File: src/rtl/icache_mem_initiator.sv
// Instruction-cache miss initiator: accepts MSHR misses, issues line-aligned memory
// fetches, tracks in-flight tags and forwards matched responses as refills.
module icache_mem_initiator #(
    parameter int ADDR_WIDTH        = 32,
    parameter int DATA_WIDTH        = 256,
    parameter int ID_WIDTH          = 8,
    parameter int MAX_OUTSTANDING   = 4,
    parameter int LINE_OFFSET_WIDTH = 5
) (
    input  logic                                 clk,
    input  logic                                 rst_n,
    input  logic                                 miss_vld,
    output logic                                 miss_rdy,
    input  logic [ADDR_WIDTH-1:0]                miss_addr,
    input  logic [ID_WIDTH-1:0]                  miss_id,
    output logic                                 fetch_mem_req_vld,
    input  logic                                 fetch_mem_req_rdy,
    output logic [ADDR_WIDTH-1:0]                fetch_mem_req_addr,
    output logic [ID_WIDTH-1:0]                  fetch_mem_req_entry_id,
    input  logic                                 fetch_mem_ack_vld,
    output logic                                 fetch_mem_ack_rdy,
    input  logic [DATA_WIDTH-1:0]                fetch_mem_ack_data,
    input  logic [ID_WIDTH-1:0]                  fetch_mem_ack_entry_id,
    output logic                                 refill_vld,
    input  logic                                 refill_rdy,
    output logic [DATA_WIDTH-1:0]                refill_data,
    output logic [ID_WIDTH-1:0]                  refill_id,
    output logic [$clog2(MAX_OUTSTANDING+1)-1:0] outstanding_cnt,
    output logic                                 err_unexp_ack
);

    localparam int CNT_W  = $clog2(MAX_OUTSTANDING + 1);
    localparam int SLOT_W = (MAX_OUTSTANDING > 1) ? $clog2(MAX_OUTSTANDING) : 1;
    localparam logic [CNT_W-1:0]      MAX_CNT   = CNT_W'(MAX_OUTSTANDING);
    localparam logic [ADDR_WIDTH-1:0] LINE_MASK =
        ~((ADDR_WIDTH'(1) << LINE_OFFSET_WIDTH) - ADDR_WIDTH'(1));

    logic [MAX_OUTSTANDING-1:0] slot_valid_r;
    logic [ID_WIDTH-1:0]        slot_id_r [MAX_OUTSTANDING];
    logic [CNT_W-1:0]           cnt_r;

    logic                       req_vld_r;
    logic [ADDR_WIDTH-1:0]      req_addr_r;
    logic [ID_WIDTH-1:0]        req_id_r;

    logic                       refill_vld_r;
    logic [DATA_WIDTH-1:0]      refill_data_r;
    logic [ID_WIDTH-1:0]        refill_id_r;
    logic                       err_r;

    logic                       id_hit_s;
    logic                       ack_hit_s;
    logic [SLOT_W-1:0]          ack_slot_s;
    logic [SLOT_W-1:0]          alloc_slot_s;
    logic                       alloc_s;
    logic                       ack_acc_s;
    logic                       free_s;

    // Tracker lookup: duplicate-tag check, response match and lowest free slot.
    always_comb begin
        id_hit_s     = 1'b0;
        ack_hit_s    = 1'b0;
        ack_slot_s   = '0;
        alloc_slot_s = '0;
        for (int i = MAX_OUTSTANDING - 1; i >= 0; i--) begin
            id_hit_s     = id_hit_s  | (slot_valid_r[i] & (slot_id_r[i] == miss_id));
            ack_hit_s    = ack_hit_s | (slot_valid_r[i] & (slot_id_r[i] == fetch_mem_ack_entry_id));
            ack_slot_s   = (slot_valid_r[i] && (slot_id_r[i] == fetch_mem_ack_entry_id))
                           ? SLOT_W'(i) : ack_slot_s;
            // Descending scan so the last write wins with the lowest free index.
            alloc_slot_s = slot_valid_r[i] ? alloc_slot_s : SLOT_W'(i);
        end
    end

    assign miss_rdy          = (cnt_r < MAX_CNT) && (!req_vld_r || fetch_mem_req_rdy) && !id_hit_s;
    assign fetch_mem_ack_rdy = !refill_vld_r || refill_rdy;
    assign alloc_s           = miss_vld && miss_rdy;
    assign ack_acc_s         = fetch_mem_ack_vld && fetch_mem_ack_rdy;
    assign free_s            = ack_acc_s && ack_hit_s;

    // Tracker slot table: allocate on miss acceptance, release on matched response.
    always_ff @(posedge clk or negedge rst_n) begin
        if (!rst_n) begin
            slot_valid_r <= '0;
            for (int i = 0; i < MAX_OUTSTANDING; i++) begin
                slot_id_r[i] <= '0;
            end
        end else begin
            for (int i = 0; i < MAX_OUTSTANDING; i++) begin
                if (alloc_s && (alloc_slot_s == SLOT_W'(i))) begin
                    slot_valid_r[i] <= 1'b1;
                    slot_id_r[i]    <= miss_id;
                end else if (free_s && (ack_slot_s == SLOT_W'(i))) begin
                    slot_valid_r[i] <= 1'b0;
                end else begin
                    slot_valid_r[i] <= slot_valid_r[i];
                end
            end
        end
    end

    // In-flight counter; allocate and free in the same cycle cancel out.
    always_ff @(posedge clk or negedge rst_n) begin
        if (!rst_n) begin
            cnt_r <= '0;
        end else begin
            case ({alloc_s, free_s})
                2'b10:   cnt_r <= cnt_r + CNT_W'(1);
                2'b01:   cnt_r <= cnt_r - CNT_W'(1);
                default: cnt_r <= cnt_r;
            endcase
        end
    end

    // Single-stage request register toward memory.
    always_ff @(posedge clk or negedge rst_n) begin
        if (!rst_n) begin
            req_vld_r  <= 1'b0;
            req_addr_r <= '0;
            req_id_r   <= '0;
        end else if (alloc_s) begin
            req_vld_r  <= 1'b1;
            req_addr_r <= miss_addr & LINE_MASK;
            req_id_r   <= miss_id;
        end else if (fetch_mem_req_rdy) begin
            req_vld_r  <= 1'b0;
        end else begin
            req_vld_r  <= req_vld_r;
        end
    end

    // Refill output register, loaded only by responses that match a slot.
    always_ff @(posedge clk or negedge rst_n) begin
        if (!rst_n) begin
            refill_vld_r  <= 1'b0;
            refill_data_r <= '0;
            refill_id_r   <= '0;
        end else if (free_s) begin
            refill_vld_r  <= 1'b1;
            refill_data_r <= fetch_mem_ack_data;
            refill_id_r   <= fetch_mem_ack_entry_id;
        end else if (refill_rdy) begin
            refill_vld_r  <= 1'b0;
        end else begin
            refill_vld_r  <= refill_vld_r;
        end
    end

    // One-cycle error pulse for a consumed response with no matching slot.
    always_ff @(posedge clk or negedge rst_n) begin
        if (!rst_n) begin
            err_r <= 1'b0;
        end else begin
            err_r <= ack_acc_s && !ack_hit_s;
        end
    end

    assign fetch_mem_req_vld      = req_vld_r;
    assign fetch_mem_req_addr     = req_addr_r;
    assign fetch_mem_req_entry_id = req_id_r;
    assign refill_vld             = refill_vld_r;
    assign refill_data            = refill_data_r;
    assign refill_id              = refill_id_r;
    assign outstanding_cnt        = cnt_r;
    assign err_unexp_ack          = err_r;

endmodule

File: config.mk
export PLATFORM = ihp-sg13g2
export DESIGN_NAME = icache_mem_initiator
export DESIGN_NICKNAME = d
export VERILOG_FILES = /design/src/rtl/icache_mem_initiator.sv
export SDC_FILE = /design/constraint.sdc
export NUM_CORES = 1
export LEC_CHECK = 0
export BUFFER_PORTS_ARGS = -buffer_cell sg13g2_buf_2
export CAP_MARGIN = 20
export CORE_AREA = 20 20 274 277
export DETAILED_ROUTE_END_ITERATION = 16
export DIE_AREA = 0 0 294 297
export PLACE_DENSITY = 0.69
export SLEW_MARGIN = 20
export SYNTH_ARGS = -nofsm -noshare
export SYNTH_HDL_FRONTEND = slang
export SYNTH_SLANG_ARGS = --single-unit
File: constraint.sdc
create_clock -name clk -period 2.3 [get_ports clk]
set_input_delay 0.23 -clock clk [delete_from_list [all_inputs] [get_ports clk]]
set_output_delay 0.23 -clock clk [all_outputs]
set_load 0.01 [all_outputs]
==> results of run 1 <==
-- critical path: stages, from the launching register on --
cell and delay (ns):
dfrbpq_1 0.21, xnor2_1 0.12, nand4_1 0.21, nor4_2 0.21, nor4_2 0.12, nor2_2 0.12, buf_8 0.12, buf_2 0.14
buf_1 0.25, mux2_1 0.21
-- layout make-up --
class	instances	area (sq um)	area share [%]
clock buffers	58	2410	7.21
inverters	6	32.7	0.0975
multi-input cells	463	7690	23.0
flip-flops and latches	341	16700	49.9
tie cells	5	36.3	0.108
repair buffers	739	6610	19.7
-- per-stage QoR --
step | setup WS, ns | hold slack (ns) | std cells | utilization (%) | total power [W]
after floorplan | 0.884 | 0.295 | 877 | - | 0.0154
after detailed placement | 0.309 | 0.294 | 1554 | 48.4 | 0.0184
after global routing | 0.311 | 0.0413 | 1612 | 52.2 | 0.0242
after CTS | 0.463 | 0.0528 | 1612 | 52.2 | 0.0235
after global placement | 0.328 | 0.289 | 1554 | 48.4 | 0.0183
final | 0.474 | 0.0941 | 1612 | 52.2 | 0.0233
-- kinds of logic (layout without fill, tap and decap cells) --
| kind of cell | Yosys count | in the layout | share of synthesized area (%) |
|---|---|---|---|
| buffers and inverters | 68 | 803 | 7.00 |
| AOI/OAI and AO/OA | 10 | 10 | 0.373 |
| xor gates and xnor gates | 67 | 67 | 3.71 |
| DFF | 341 | 341 | 63.7 |
| other | 1 | 5 | 0.0277 |
| and+or+nand+nor | 54 | 54 | 2.28 |
| muxes | 332 | 332 | 23.0 |
-- final timing paths --
kind / to / start / cells past startpoint
max reg2reg: refill_data[221] / slot_id_r[8] / 9
min reg2reg: outstanding_cnt[2] / outstanding_cnt[2] / 1
min: refill_data[196] / fetch_mem_ack_data[196] / 2
min in group asynchronous: refill_data[219] / rst_n / 2
max: refill_data[221] / slot_id_r[8] / 9
max in group asynchronous: refill_data[227] / rst_n / 4
-- cell usage after synthesis, drive strengths merged --
master    n
a21o      1
a21oi     1
a22oi     2
and2      3
and3      3
buf      62
dfrbpq  341
inv       6
mux2    332
nand2     4
nand2b    1
nand3     5
nand4    11
nor2      3
nor2b     3
nor3      7
nor4     10
o21ai     6
or2       2
or4       2
tielo     1
xnor2    35
xor2     32
-- flip-flops by register name (all words and copies together), names as in the netlist --
name and cells:
refill_id 8, refill_data 256, fetch_mem_req_entry_id 8, outstanding_cnt 3, err_unexp_ack 1, fetch_mem_req_vld 1
slot_id_r 32, fetch_mem_req_addr 27, refill_vld 1, slot_valid_r 4
-- power by group through the flow --
stage | registers (W) | logic [W] | clock network [W]
6_report | 0.0130 | 0.00533 | 0.00504
3_5_place_dp | 0.0130 | 0.00538 | 0
2_1_floorplan | 0.0133 | 0.00211 | 0
3_3_place_gp | 0.0130 | 0.00533 | 0
5_1_grt | 0.0132 | 0.00570 | 0.00529
4_1_cts | 0.0130 | 0.00538 | 0.00509
-- per-layer routing --
layer | global-route usage (%) | vias up | part of all wire (%)
Metal1 | - | 4814 | -
Metal2 | 21.9 | 4322 | 54
Metal3 | 14.8 | 53 | 45
Metal4 | 0.0486 | 0 | 0.72
Metal5 | 0 | - | 0
==> summary.md, run 1 <==
| Metric | Value |
|---|---|
| Status | completed |
| Post-synth top area cell | dfrbpq_1 |
| Routed wl Metal3 | 27.9 mm |
| Initial antenna violation count | 0 |
| Mapped Area | around 0.026 sq mm |
| Die Width | a little under 300 um |
| Root buffer cell | buf_8 |
| Antenna diode count | 0 |
| First-pass GRT wire length | just under 90 mm |
| Flop pwr share | 55.6% |
| Inserted Clock Buffers | 52 |
| Worst-margin pin slew | roughly 0.29 ns |
| Congestion Overflow GR | 0 |
| Net Sw Power | approximately 0.0050 W |
| Dpl cell area | 0.0311 sq mm |
| Comb pwr share | between 20% and 30% |
| Maximum vdd ir drop | 7.50 mV |
| RSZ-0062 raised after global routing | false |
| Lkg Pwr | 2200 nW |
| Via Count | approximately 9200 |
| Worst setup SP type | register |
| Crit path DAT | around 2.0 ns |
| PwrDens | between 600 and 700 mW/mm^2 |
| Max-fanout violation count | 0 |
| Crit path time final | 1.83 ns |
| Fmax achieved | approximately 0.55 GHz |
| Design Area, Final | ~0.033 sq mm |
| # DRC | 0 |
| Sequential share of the synthesized area | 63.7% |
| Via density | 5.70 |
| Final slew viol count | 0 |
| Clock sinks | approximately 340 |
| Metal4 wire len | 445 um |
| Total Wirelength | 62.0 mm |
| Worst Skew | 0.0137 ns |
| Share of layout cells above drive strength 1 | 43.3% |
| Nets | around 1900 |
| Row Count | 67 |
| Top cell type's share of synthesized area | between 60% and 70% |
| Worst-Skew Late Latency | approximately 0.33 ns |
| CTS tree | done |
| Clk buf depth | 3 |
| Overall global routing resource usage | 9.03% |
| Hold Path Class | in -> reg |
| Initial Util | between 40% and 50% |
| Pre-antenna DRT Iters | 4 |
| Commonest cells after routing, fill and taps aside | buf_2, dfrbpq_1, mux2_1 |
| Avg Cell Area, Syn | 30.1 sq um |
| Area added between synthesis and finish | 27.6% |
| Final period util | between 70% and 80% |
| Most common cell after layout, fill and taps aside | buf_2 |
| Ports | between 600 and 700 |
| DR WL/cell | 38.5 um |
| Setup CP Type | reg -> reg |
| Metal2 WL | about 34 mm |
| Port Buf Inserts | 611 |
| H-tree lvl count | 3 |
| Die Y | 297 um |
| # fillers | about 3300 |
| Antenna Nets Post-Route | 0 |
| Vias in the first global route | approximately 10000 |
| CTS Hold Bufs | 0 |
| Post_cts resized | 0 |
| Critical path fanouts, max | 8 |
| Synthesis-stage register bit count | between 300 and 400 |
| Die Area | between 0.08 and 0.09 sq mm |
| Cell-internal power | about 0.018 W |
| Setup TNS | 0 ns |
| CP endpoint kind | register |
| Slew headroom | just under 90% |
| Core ar. | about 0.064 sq mm |
| R2R Setup Slk | about 0.47 ns |
| Total of max-cap violations | 0 |
| Post-CTS Setup Inserts | 0 |
| Final Hold Viols | 0 |
| Synth top area cells | dfrbpq_1, mux2_1, buf_16, xnor2_1, xor2_1 |
| Sw Share | 21.6% |
| DR iter-0 viols | between 200 and 300 |
| # Taps | 0 |
| GPL Wtd Cong | between 0.6 and 0.7 |
| Mapped Cells | 873 |
| CP required | between 2 and 3 ns |
| Detailed Place HPWL | approximately 52 mm |
| Clock transition at path regs | approximately 0.030 ns |
| Synth unique cells | 30 |
| Ys Warns | 1 |
| Setup violators final | 0 |
| Clk pwr share | ~22% |
| Largest net degree at the start of global routing | 9 |
No activity file was read; power rests on OpenSTA's default activity.
==> run 2, diff against run 1 <==
--- a/config.mk
+++ b/config.mk
@@ -5,12 +5,13 @@
 export SDC_FILE = /design/constraint.sdc
 export NUM_CORES = 1
 export LEC_CHECK = 0
+export ABC_AREA = 1
 export BUFFER_PORTS_ARGS = -buffer_cell sg13g2_buf_2
 export CAP_MARGIN = 20
-export CORE_AREA = 20 20 274 277
+export CORE_AREA = 20 20 278 281
 export DETAILED_ROUTE_END_ITERATION = 16
-export DIE_AREA = 0 0 294 297
-export PLACE_DENSITY = 0.69
+export DIE_AREA = 0 0 298 301
+export PLACE_DENSITY = 0.71
 export SLEW_MARGIN = 20
 export SYNTH_ARGS = -nofsm -noshare
 export SYNTH_HDL_FRONTEND = slang
==> constraint.sdc (replaced) <==
create_clock -name clk -period 1.5 [get_ports clk]
set_input_delay 0.15 -clock clk [delete_from_list [all_inputs] [get_ports clk]]
set_output_delay 0.15 -clock clk [all_outputs]
set_load 0.01 [all_outputs]
==> run 2 against run 1 <==
Clock power up 56%. Cell area up 21%. Combinational power up 77%. Hold slack worse by 0.059 ns. Synthesized cell count up 22%. Largest power group unchanged.
==> summary.md, run 2 <==
| Metric | Value |
|---|---|
| Synth unique cells | 32 (was 30) |
| Overall global routing resource usage | 11.2% (was 9.03%) |
| Total power | 0.0367 W (was 0.0233 W) |
| Sequential share of the synthesized area | 62.1% (was 63.7%) |
| Critical path fanouts, max | 7 (was 8) |
| CTS tree | done (unchanged) |
| Pre-antenna DRT Iters | 4 (unchanged) |
| Lkg Pwr | 2060 nW (was 2200 nW) |
| Hold Path Sink | refill_data[243] (was refill_data[196]) |
| Most used cell, CP | buf_1 (was nor4_2) |
| Initial antenna violation count | 0 (unchanged) |
| Status | completed (unchanged) |
| Maximum vdd ir drop | 11.6 mV (was 7.50 mV) |
| Main combinational cell family by area after synthesis | multiplexers (unchanged) |
| Antenna Nets Post-Route | 0 (unchanged) |
| Flop pwr share | 53.0% (was 55.6%) |
| Top Metal Used | Metal5 (was Metal4) |
| Post-synth top area cell | dfrbpq_1 (unchanged) |
| Via Count | 12600 (was 9189) |
| Commonest cells after routing, fill and taps aside | buf_2, dfrbpq_1, mux2_1 (unchanged) |
| Fmax achieved | 0.672 GHz (was 0.548 GHz) |
| Most frequent cell after synthesis | dfrbpq_1 (unchanged) |
| Worst setup SP type | register (unchanged) |
| Setup CP Type | reg -> reg (unchanged) |
| R2r endpoint | slot_id_r[20] (was refill_data[221]) |
| Worst Min Path Start | fetch_mem_ack_data[243] (was fetch_mem_ack_data[196]) |
| Total of max-cap violations | 0 (unchanged) |
| Hold slack | 0.0351 ns (was 0.0941 ns) |
| Crit path time final | 1.49 ns (was 1.83 ns) |
| Synthesis-stage register bit count | 341 (unchanged) |
| Port Buf Inserts | 611 (unchanged) |
| CP top delay family | simple AND/OR/NAND/NOR gates (unchanged) |
| Worst hold path depth | 2 (unchanged) |
| Metal4 wire len | 3.26 mm (was 445 um) |
| Worst-margin pin slew | 0.294 ns (was 0.290 ns) |
| Place WS | -0.131 ns (was 0.309 ns) |
| Top post-synthesis cells by count | dfrbpq_1, mux2_1, nand2_1, nor2_1, o21ai_1 (was dfrbpq_1, mux2_1, xnor2_1, xor2_1, buf_16) |
| Area added between synthesis and finish | 51.1% (was 27.6%) |
| Simple-gate share of the synthesized area | 6.91% (was 2.28%) |
| RSZ-0062 raised after global routing | true (was false) |
| Worst reg-to-reg path cell count | 13 (was 9) |
| Largest net degree at the start of global routing | 9 (unchanged) |
| Die Area | 0.0897 sq mm (was 0.0873 sq mm) |
| DR iter-0 viols | 821 (was 278) |
| CP endpoint kind | register (unchanged) |
| Clk pwr share | 21.4% (was 21.6%) |
| Die Width | 298 um (was 294 um) |
| Crit path buffers/inverters | 5 (was 3) |
| Comb pwr share | 25.7% (was 22.8%) |
| Die Y | 301 um (was 297 um) |
| Via density | 5.84 (was 5.70) |
| Crit-path slowest cell | dfrbpq_2 (was buf_1) |
| Metal2 WL | 44.1 mm (was 33.6 mm) |
| XOR/XNOR Fraction of Synth Area | 1.35% (was 3.71%) |
| Ys Warns | 1 (unchanged) |
| Initial Util | 40.6% (was 40.9%) |
| Congestion Overflow GR | 0 (unchanged) |
| Clk buf depth | 3 (unchanged) |
| Mapped Cells | 1063 (was 873) |
| CP max stage delay | 0.19 ns (was 0.25 ns) |
| Slew headroom | 88.3% (was 88.4%) |
| Most common cell after layout, fill and taps aside | buf_2 (unchanged) |
| Max reg flops | 256 (unchanged) |
| Worst-Skew Late Latency | 0.32 ns (was 0.33 ns) |
| Final slew viol count | 0 (unchanged) |
| Total Wirelength | 82.2 mm (was 62.0 mm) |
| Avg Cell Area, Syn | 25.3 sq um (was 30.1 sq um) |
| Reg2reg start | slot_id_r[3] (was slot_id_r[8]) |
| PwrDens | 904 mW/mm^2 (was 697 mW/mm^2) |
| Row Count | 68 (was 67) |
| Routed wl Metal3 | 34.8 mm (was 27.9 mm) |
| Detailed Place HPWL | 56.3 mm (was 51.6 mm) |
| Share of layout cells above drive strength 1 | 39.2% (was 43.3%) |
| Vias in the first global route | 13100 (was 10500) |
| First-pass GRT wire length | 112 mm (was 87.5 mm) |
| CP required | 1.70 ns (was 2.51 ns) |
| Worst Skew | 0.0143 ns (was 0.0137 ns) |
| Crit path DAT | 1.69 ns (was 2.03 ns) |
| H-tree lvl count | 3 (unchanged) |
| Sw Share | 23.7% (was 21.6%) |
| Ports | 622 (unchanged) |
| Compound-gate portion of the synthesized area | 2.49% (was 0.373%) |
| Critical path cell sequence | buf_2, xnor2_1, nand2_1, nor2_2, nand3_1, buf_1, nand3_1, nor3_2, nand3b_1, buf_8, buf_1, buf_1, o21ai_1 (was xnor2_1, nand4_1, nor4_2, nor4_2, nor2_2, buf_8, buf_2, buf_1, mux2_1) |
| # DRC | 0 (unchanged) |
| Setup ws final | 0.0108 ns (was 0.474 ns) |
| GPL Wtd Cong | 0.658 (was 0.637) |
| DR WL/cell | 38.1 um (was 38.5 um) |
| Max-fanout violation count | 0 (unchanged) |
| Core ar. | 0.0663 sq mm (was 0.0642 sq mm) |
| Inserted Clock Buffers | 52 (unchanged) |
| Mux cell area share after synthesis | 19.1% (was 23.0%) |
| Top cell type's share of synthesized area | 62.1% (was 63.7%) |
| Final Hold Viols | 0 (unchanged) |
| Net Sw Power | 0.00869 W (was 0.00503 W) |
| Setup violators final | 0 (unchanged) |
| Root buffer cell | buf_8 (unchanged) |
| Final period util | 99.3% (was 79.4%) |
| Clock transition at path regs | 0.03 ns (about the same) |
| # Taps | 0 (unchanged) |
| Ys flop type | dfrbpq_1 (unchanged) |
| Synth top area cells | dfrbpq_1, mux2_1, buf_16, nand2_1, o21ai_1 (was dfrbpq_1, mux2_1, buf_16, xnor2_1, xor2_1) |
| Clock sinks | 341 (unchanged) |
| R2R Setup Slk | 0.01 ns (was 0.47 ns) |
| Mapped Area | 0.0269 sq mm (was 0.0262 sq mm) |
| Hold Path Class | in -> reg (unchanged) |
| Nets | 2466 (was 1918) |
| Antenna diode count | 0 (unchanged) |
| Cell-internal power | 0.0280 W (was 0.0183 W) |
[run 2: changes by cell type in the layout (fill, tap and decap cells not counted), sizes merged, moves of 11 or more]
cell and delta:
mux2 -49, o21ai +54, buf +89, xnor2 -22, nand4 -11, nand3 +18, nand2 +104, xor2 -20
inv +41, nor2b +11, nor2 +61, dlygate4sd3 +269
[run 2: power groups by stage]
stage | Sequential, W | Combinational, W | Clock [W]
finish | 0.0195 | 0.00943 | 0.00784
global route | 0.0197 | 0.0100 | 0.00818
CTS | 0.0192 | 0.00896 | 0.00780
detailed placement | 0.0193 | 0.00845 | 0
global placement | 0.0192 | 0.00828 | 0
floorplan | 0.0196 | 0.00349 | 0
[run 2: kinds of logic (layout without fill, tap and decap cells)]
logic type,count (synthesis),after routing
mux,283,283
compound gates,73,73
xor+xnor,25,25
buf+inv,109,1202
other cells,1,5
simple gates,231,231
flops,341,341
[run 2: final cells by class]
type                       count  area, sq um
tie                            5         36.3
inverter                      47          348
sequential                   341        16700
clock buffer                  58         2410
multi-input combinational    612         8130
timing repair buffer        1097        13000
fill                        2949        25600
[run 2: how the worst max path moves through the flow]
stage | start | to | depth (start not counted) | slack [ns]
3_3_place_gp | miss_id[0] | slot_id_r[15] | 14 | -0.07
4_1_cts | slot_id_r[18] | refill_data[119] | 11 | 0.001
5_1_grt | slot_id_r[2] | refill_data[12] | 13 | -0.13
2_1_floorplan | fetch_mem_ack_entry_id[5] | refill_data[0] | 11 | 0.23
6_report | slot_id_r[3] | slot_id_r[20] | 13 | 0.01
3_5_place_dp | miss_id[0] | slot_id_r[10] | 14 | -0.13
[run 2: routing by layer]
| layer | GRT usage [%] | vias up |
|---|---|---|
| Metal4 | 0.473 | 6 |
| Metal1 | - | 6057 |
| Metal5 | 0 | - |
| Metal3 | 17.2 | 410 |
| Metal2 | 28.5 | 6135 |
[run 2: repair_timing]
action	in CTS	in global routing
gates resized for setup	18	70
pin swaps	5	17
endpoints found under the hold margin	256	13
hold buffers	256	13
setup buffers	7	25
setup endpoints to repair	254	325
[run 2: per-stage QoR]
| step | setup TNS [ns] | area [sq um] | util, % | instances |
|---|---|---|---|---|
| after detailed placement | -11.69 | 33000 | 49.9 | 1802 |
| final | 0 | 40600 | 61.3 | 2160 |
| after floorplan | 0 | 26900 | - | 1067 |
| after CTS | 0 | 39800 | 60.1 | 2123 |
| after global routing | -18.37 | 40600 | 61.3 | 2160 |
| after global placement | -5.55 | 33000 | 49.9 | 1802 |
==> run 3, diff against run 2 <==
--- a/config.mk
+++ b/config.mk
@@ -11,7 +11,7 @@
 export CORE_AREA = 20 20 278 281
 export DETAILED_ROUTE_END_ITERATION = 16
 export DIE_AREA = 0 0 298 301
-export PLACE_DENSITY = 0.71
+export PLACE_DENSITY = 0.68
 export SLEW_MARGIN = 20
 export SYNTH_ARGS = -nofsm -noshare
 export SYNTH_HDL_FRONTEND = slang
==> constraint.sdc (replaced) <==
create_clock -name clk -period 1.4 [get_ports clk]
set_input_delay 0.14 -clock clk [delete_from_list [all_inputs] [get_ports clk]]
set_output_delay 0.14 -clock clk [all_outputs]
set_load 0.01 [all_outputs]
==> run 3 against run 2 <==
The flow now finishes with violations (negative setup slack). Non-clock buffer count up 110. Worst setup slack got worse by 0.16 ns. Clock skew is 0.0042 ns higher. Final cell count up 5.1%. Core utilization grew 4.1 points. Cell area rose by 6.7%. Wire length grew 4.2%. Critical path depth fell by 1. Sequential power increased by 8%. Die area unchanged. First-iteration DRC count is 7.3% lower. Clock power increased by 7.4%. Largest power group unchanged.
==> summary.md, run 3 (synthesis results as in run 2) <==
| Metric | Value |
|---|---|
| Status | finished, violations left (was completed) |
| Failing checks | negative setup slack |
| Die Y | 301 um (unchanged) |
| Fmax achieved | 0.647 GHz (was 0.672 GHz) |
| Routed wl Metal3 | 36.5 mm (was 34.8 mm) |
| DR iter-0 viols | 761 (was 821) |
| Design Area, Final | 0.0433 sq mm (was 0.0406 sq mm) |
| Crit-path slowest cell | dfrbpq_1 (was dfrbpq_2) |
| Metal4 wire len | 2.78 mm (was 3.26 mm) |
| Dpl cell area | 0.0336 sq mm (was 0.0330 sq mm) |
| CP top delay family | simple AND/OR/NAND/NOR gates (unchanged) |
| Place WS | -0.358 ns (was -0.131 ns) |
| CP max stage delay | 0.21 ns (was 0.19 ns) |
| Clock transition at path regs | 0.03 ns (about the same) |
| Ports | 622 (unchanged) |
| Final slew viol count | 0 (unchanged) |
| Critical path fanouts, max | 6 (was 7) |
| Final period util | 110% (was 99.3%) |
| Share of layout cells above drive strength 1 | 40.4% (was 39.2%) |
| Clock sinks | 341 (unchanged) |
| Storage element area | 0.0167 sq mm (about the same) |
| Row Count | 68 (unchanged) |
| Worst-Skew Late Latency | 0.34 ns (was 0.32 ns) |
| # Taps | 0 (unchanged) |
| Total of max-cap violations | 0 (unchanged) |
| H-tree lvl count | 3 (unchanged) |
| CP required | 1.61 ns (was 1.70 ns) |
| Root buffer cell | buf_8 (unchanged) |
| Vias in the first global route | 13600 (was 13100) |
| Final Hold Viols | 0 (unchanged) |
| Setup ws final | -0.146 ns (was 0.0108 ns) |
| Initial Util | 40.6% (unchanged) |
| Commonest cells after routing, fill and taps aside | buf_2, dfrbpq_1, dlygate4sd3_1 (was buf_2, dfrbpq_1, mux2_1) |
| Via density | 5.74 (was 5.84) |
| Congestion Overflow GR | 0 (unchanged) |
| First-pass GRT wire length | 117 mm (was 112 mm) |
| Worst setup SP type | register (unchanged) |
| Overall global routing resource usage | 11.7% (was 11.2%) |
| Critical path cell sequence | buf_1, nor2_1, nor3_1, nand3_1, nand2_1, nor2_2, nor2b_2, buf_8, buf_16, buf_16, buf_1, mux2_1 (was buf_2, xnor2_1, nand2_1, nor2_2, nand3_1, buf_1, nand3_1, nor3_2, nand3b_1, buf_8, buf_1, buf_1, o21ai_1) |
| Max reg flops | 256 (unchanged) |
| Detailed Place HPWL | 57.6 mm (was 56.3 mm) |
| Worst Skew | 0.0185 ns (was 0.0143 ns) |
| RSZ-0062 raised after global routing | true (unchanged) |
| # DRC | 0 (unchanged) |
| Port Buf Inserts | 611 (unchanged) |
| Area added between synthesis and finish | 61.1% (was 51.1%) |
| Die Width | 298 um (unchanged) |
| Setup violators final | 265 (was 0) |
| CP endpoint kind | register (unchanged) |
| Metal2 WL | 46.4 mm (was 44.1 mm) |
| Total Wirelength | 85.7 mm (was 82.2 mm) |
| Fin util | 65.4% (was 61.3%) |
| Crit path buffers/inverters | 5 (unchanged) |
| Initial antenna violation count | 0 (unchanged) |
| Setup CP Type | reg -> reg (unchanged) |
| Largest net degree at the start of global routing | 9 (unchanged) |
| Lkg Pwr | 1970 nW (was 2060 nW) |
| GPL Wtd Cong | 0.651 (was 0.658) |
| Inserted Clock Buffers | 52 (unchanged) |
| Antenna Nets Post-Route | 0 (unchanged) |
| Hold Path Class | in -> reg (unchanged) |
| Nets | 2576 (was 2466) |
| PwrDens | 932 mW/mm^2 (was 904 mW/mm^2) |
| Multi-input logic area | 0.00822 sq mm (was 0.00813 sq mm) |
| Most common cell after layout, fill and taps aside | buf_2 (unchanged) |
| Slew headroom | 89.5% (was 88.3%) |
| Pre-antenna DRT Iters | 4 (unchanged) |
| Clk buf depth | 3 (unchanged) |
| Die Area | 0.0897 sq mm (unchanged) |
| Max-fanout violation count | 0 (unchanged) |
| Antenna diode count | 0 (unchanged) |
| CTS tree | done (unchanged) |
| # fillers | 2769 (was 2949) |
| Via Count | 13000 (was 12600) |
| Core ar. | 0.0663 sq mm (unchanged) |
| Crit path time final | 1.55 ns (was 1.49 ns) |
| DR WL/cell | 37.7 um (was 38.1 um) |
| Maximum vdd ir drop | 22.5 mV (was 11.6 mV) |
| Crit path DAT | 1.76 ns (was 1.69 ns) |
| Worst-margin pin slew | 0.264 ns (was 0.294 ns) |
run 3: changes by cell type in the layout (fill, tap and decap cells not counted), sizes merged:
cell and change:
buf +95, dlygate4sd3 +15
run 3: layout make-up:
type                            count  share of cell area, %
Multi-Input combinational cell    612                   19.0
Inverter                           47                  0.796
Tie cell                            5                 0.0838
Timing Repair Buffer             1207                   35.9
Sequential cell                   341                   38.7
Clock buffer                       58                   5.57
run 3: timing repair:
item,CTS,global route
resized for setup,141,99
setup buffers,39,29
endpoints found under the hold margin,279,5
endpoints found under the setup margin,320,338
pin swaps,21,16
hold buffers,279,5
run 3: per-stage QoR:
step                TNS (ns)  hold slack, ns  cells  power [W]
floorplan                  0           0.237   1067     0.0248
global placement      -48.53           0.277   1870     0.0298
detailed placement    -52.35           0.281   1873     0.0300
CTS                   -20.56        0.000327   2246     0.0393
finish                -19.66          0.0386   2270     0.0404
global route          -50.70         0.00965   2270     0.0416
run 3: worst reg2reg max path: stages, from the launching register on:
cell,delay (ns)
dfrbpq_1,0.21
buf_1,0.09
nor2_1,0.04
nor3_1,0.15
nand3_1,0.14
nand2_1,0.08
nor2_2,0.05
nor2b_2,0.10
buf_8,0.12
buf_16,0.09
buf_16,0.08
buf_1,0.09
mux2_1,0.17
run 3: final timing paths:
| kind | endpoint | startpoint | slack, ns | cells after the start |
|---|---|---|---|---|
| min in group asynchronous | fetch_mem_req_addr[9] | rst_n | 0.29 | 2 |
| max | refill_data[121] | slot_id_r[4] | -0.15 | 12 |
| max reg2reg | refill_data[121] | slot_id_r[4] | -0.15 | 12 |
| max in group asynchronous | refill_data[175] | rst_n | 0.67 | 4 |
| min | slot_id_r[15] | miss_id[7] | 0.04 | 3 |
| min reg2reg | refill_id[0] | refill_id[0] | 0.29 | 2 |
run 3: per-layer routing:
layer	part of all wire, %	track usage [%]
Metal5	0.0023	0
Metal4	3.2	0.270
Metal2	54	29.7
Metal3	43	18.1
run 3: power breakdown:
group          total (W)  internal, W  switching, W
Combinational     0.0110      0.00616       0.00484
Clock            0.00842      0.00548       0.00295
Sequential        0.0210       0.0191       0.00188
Total             0.0404       0.0307       0.00967
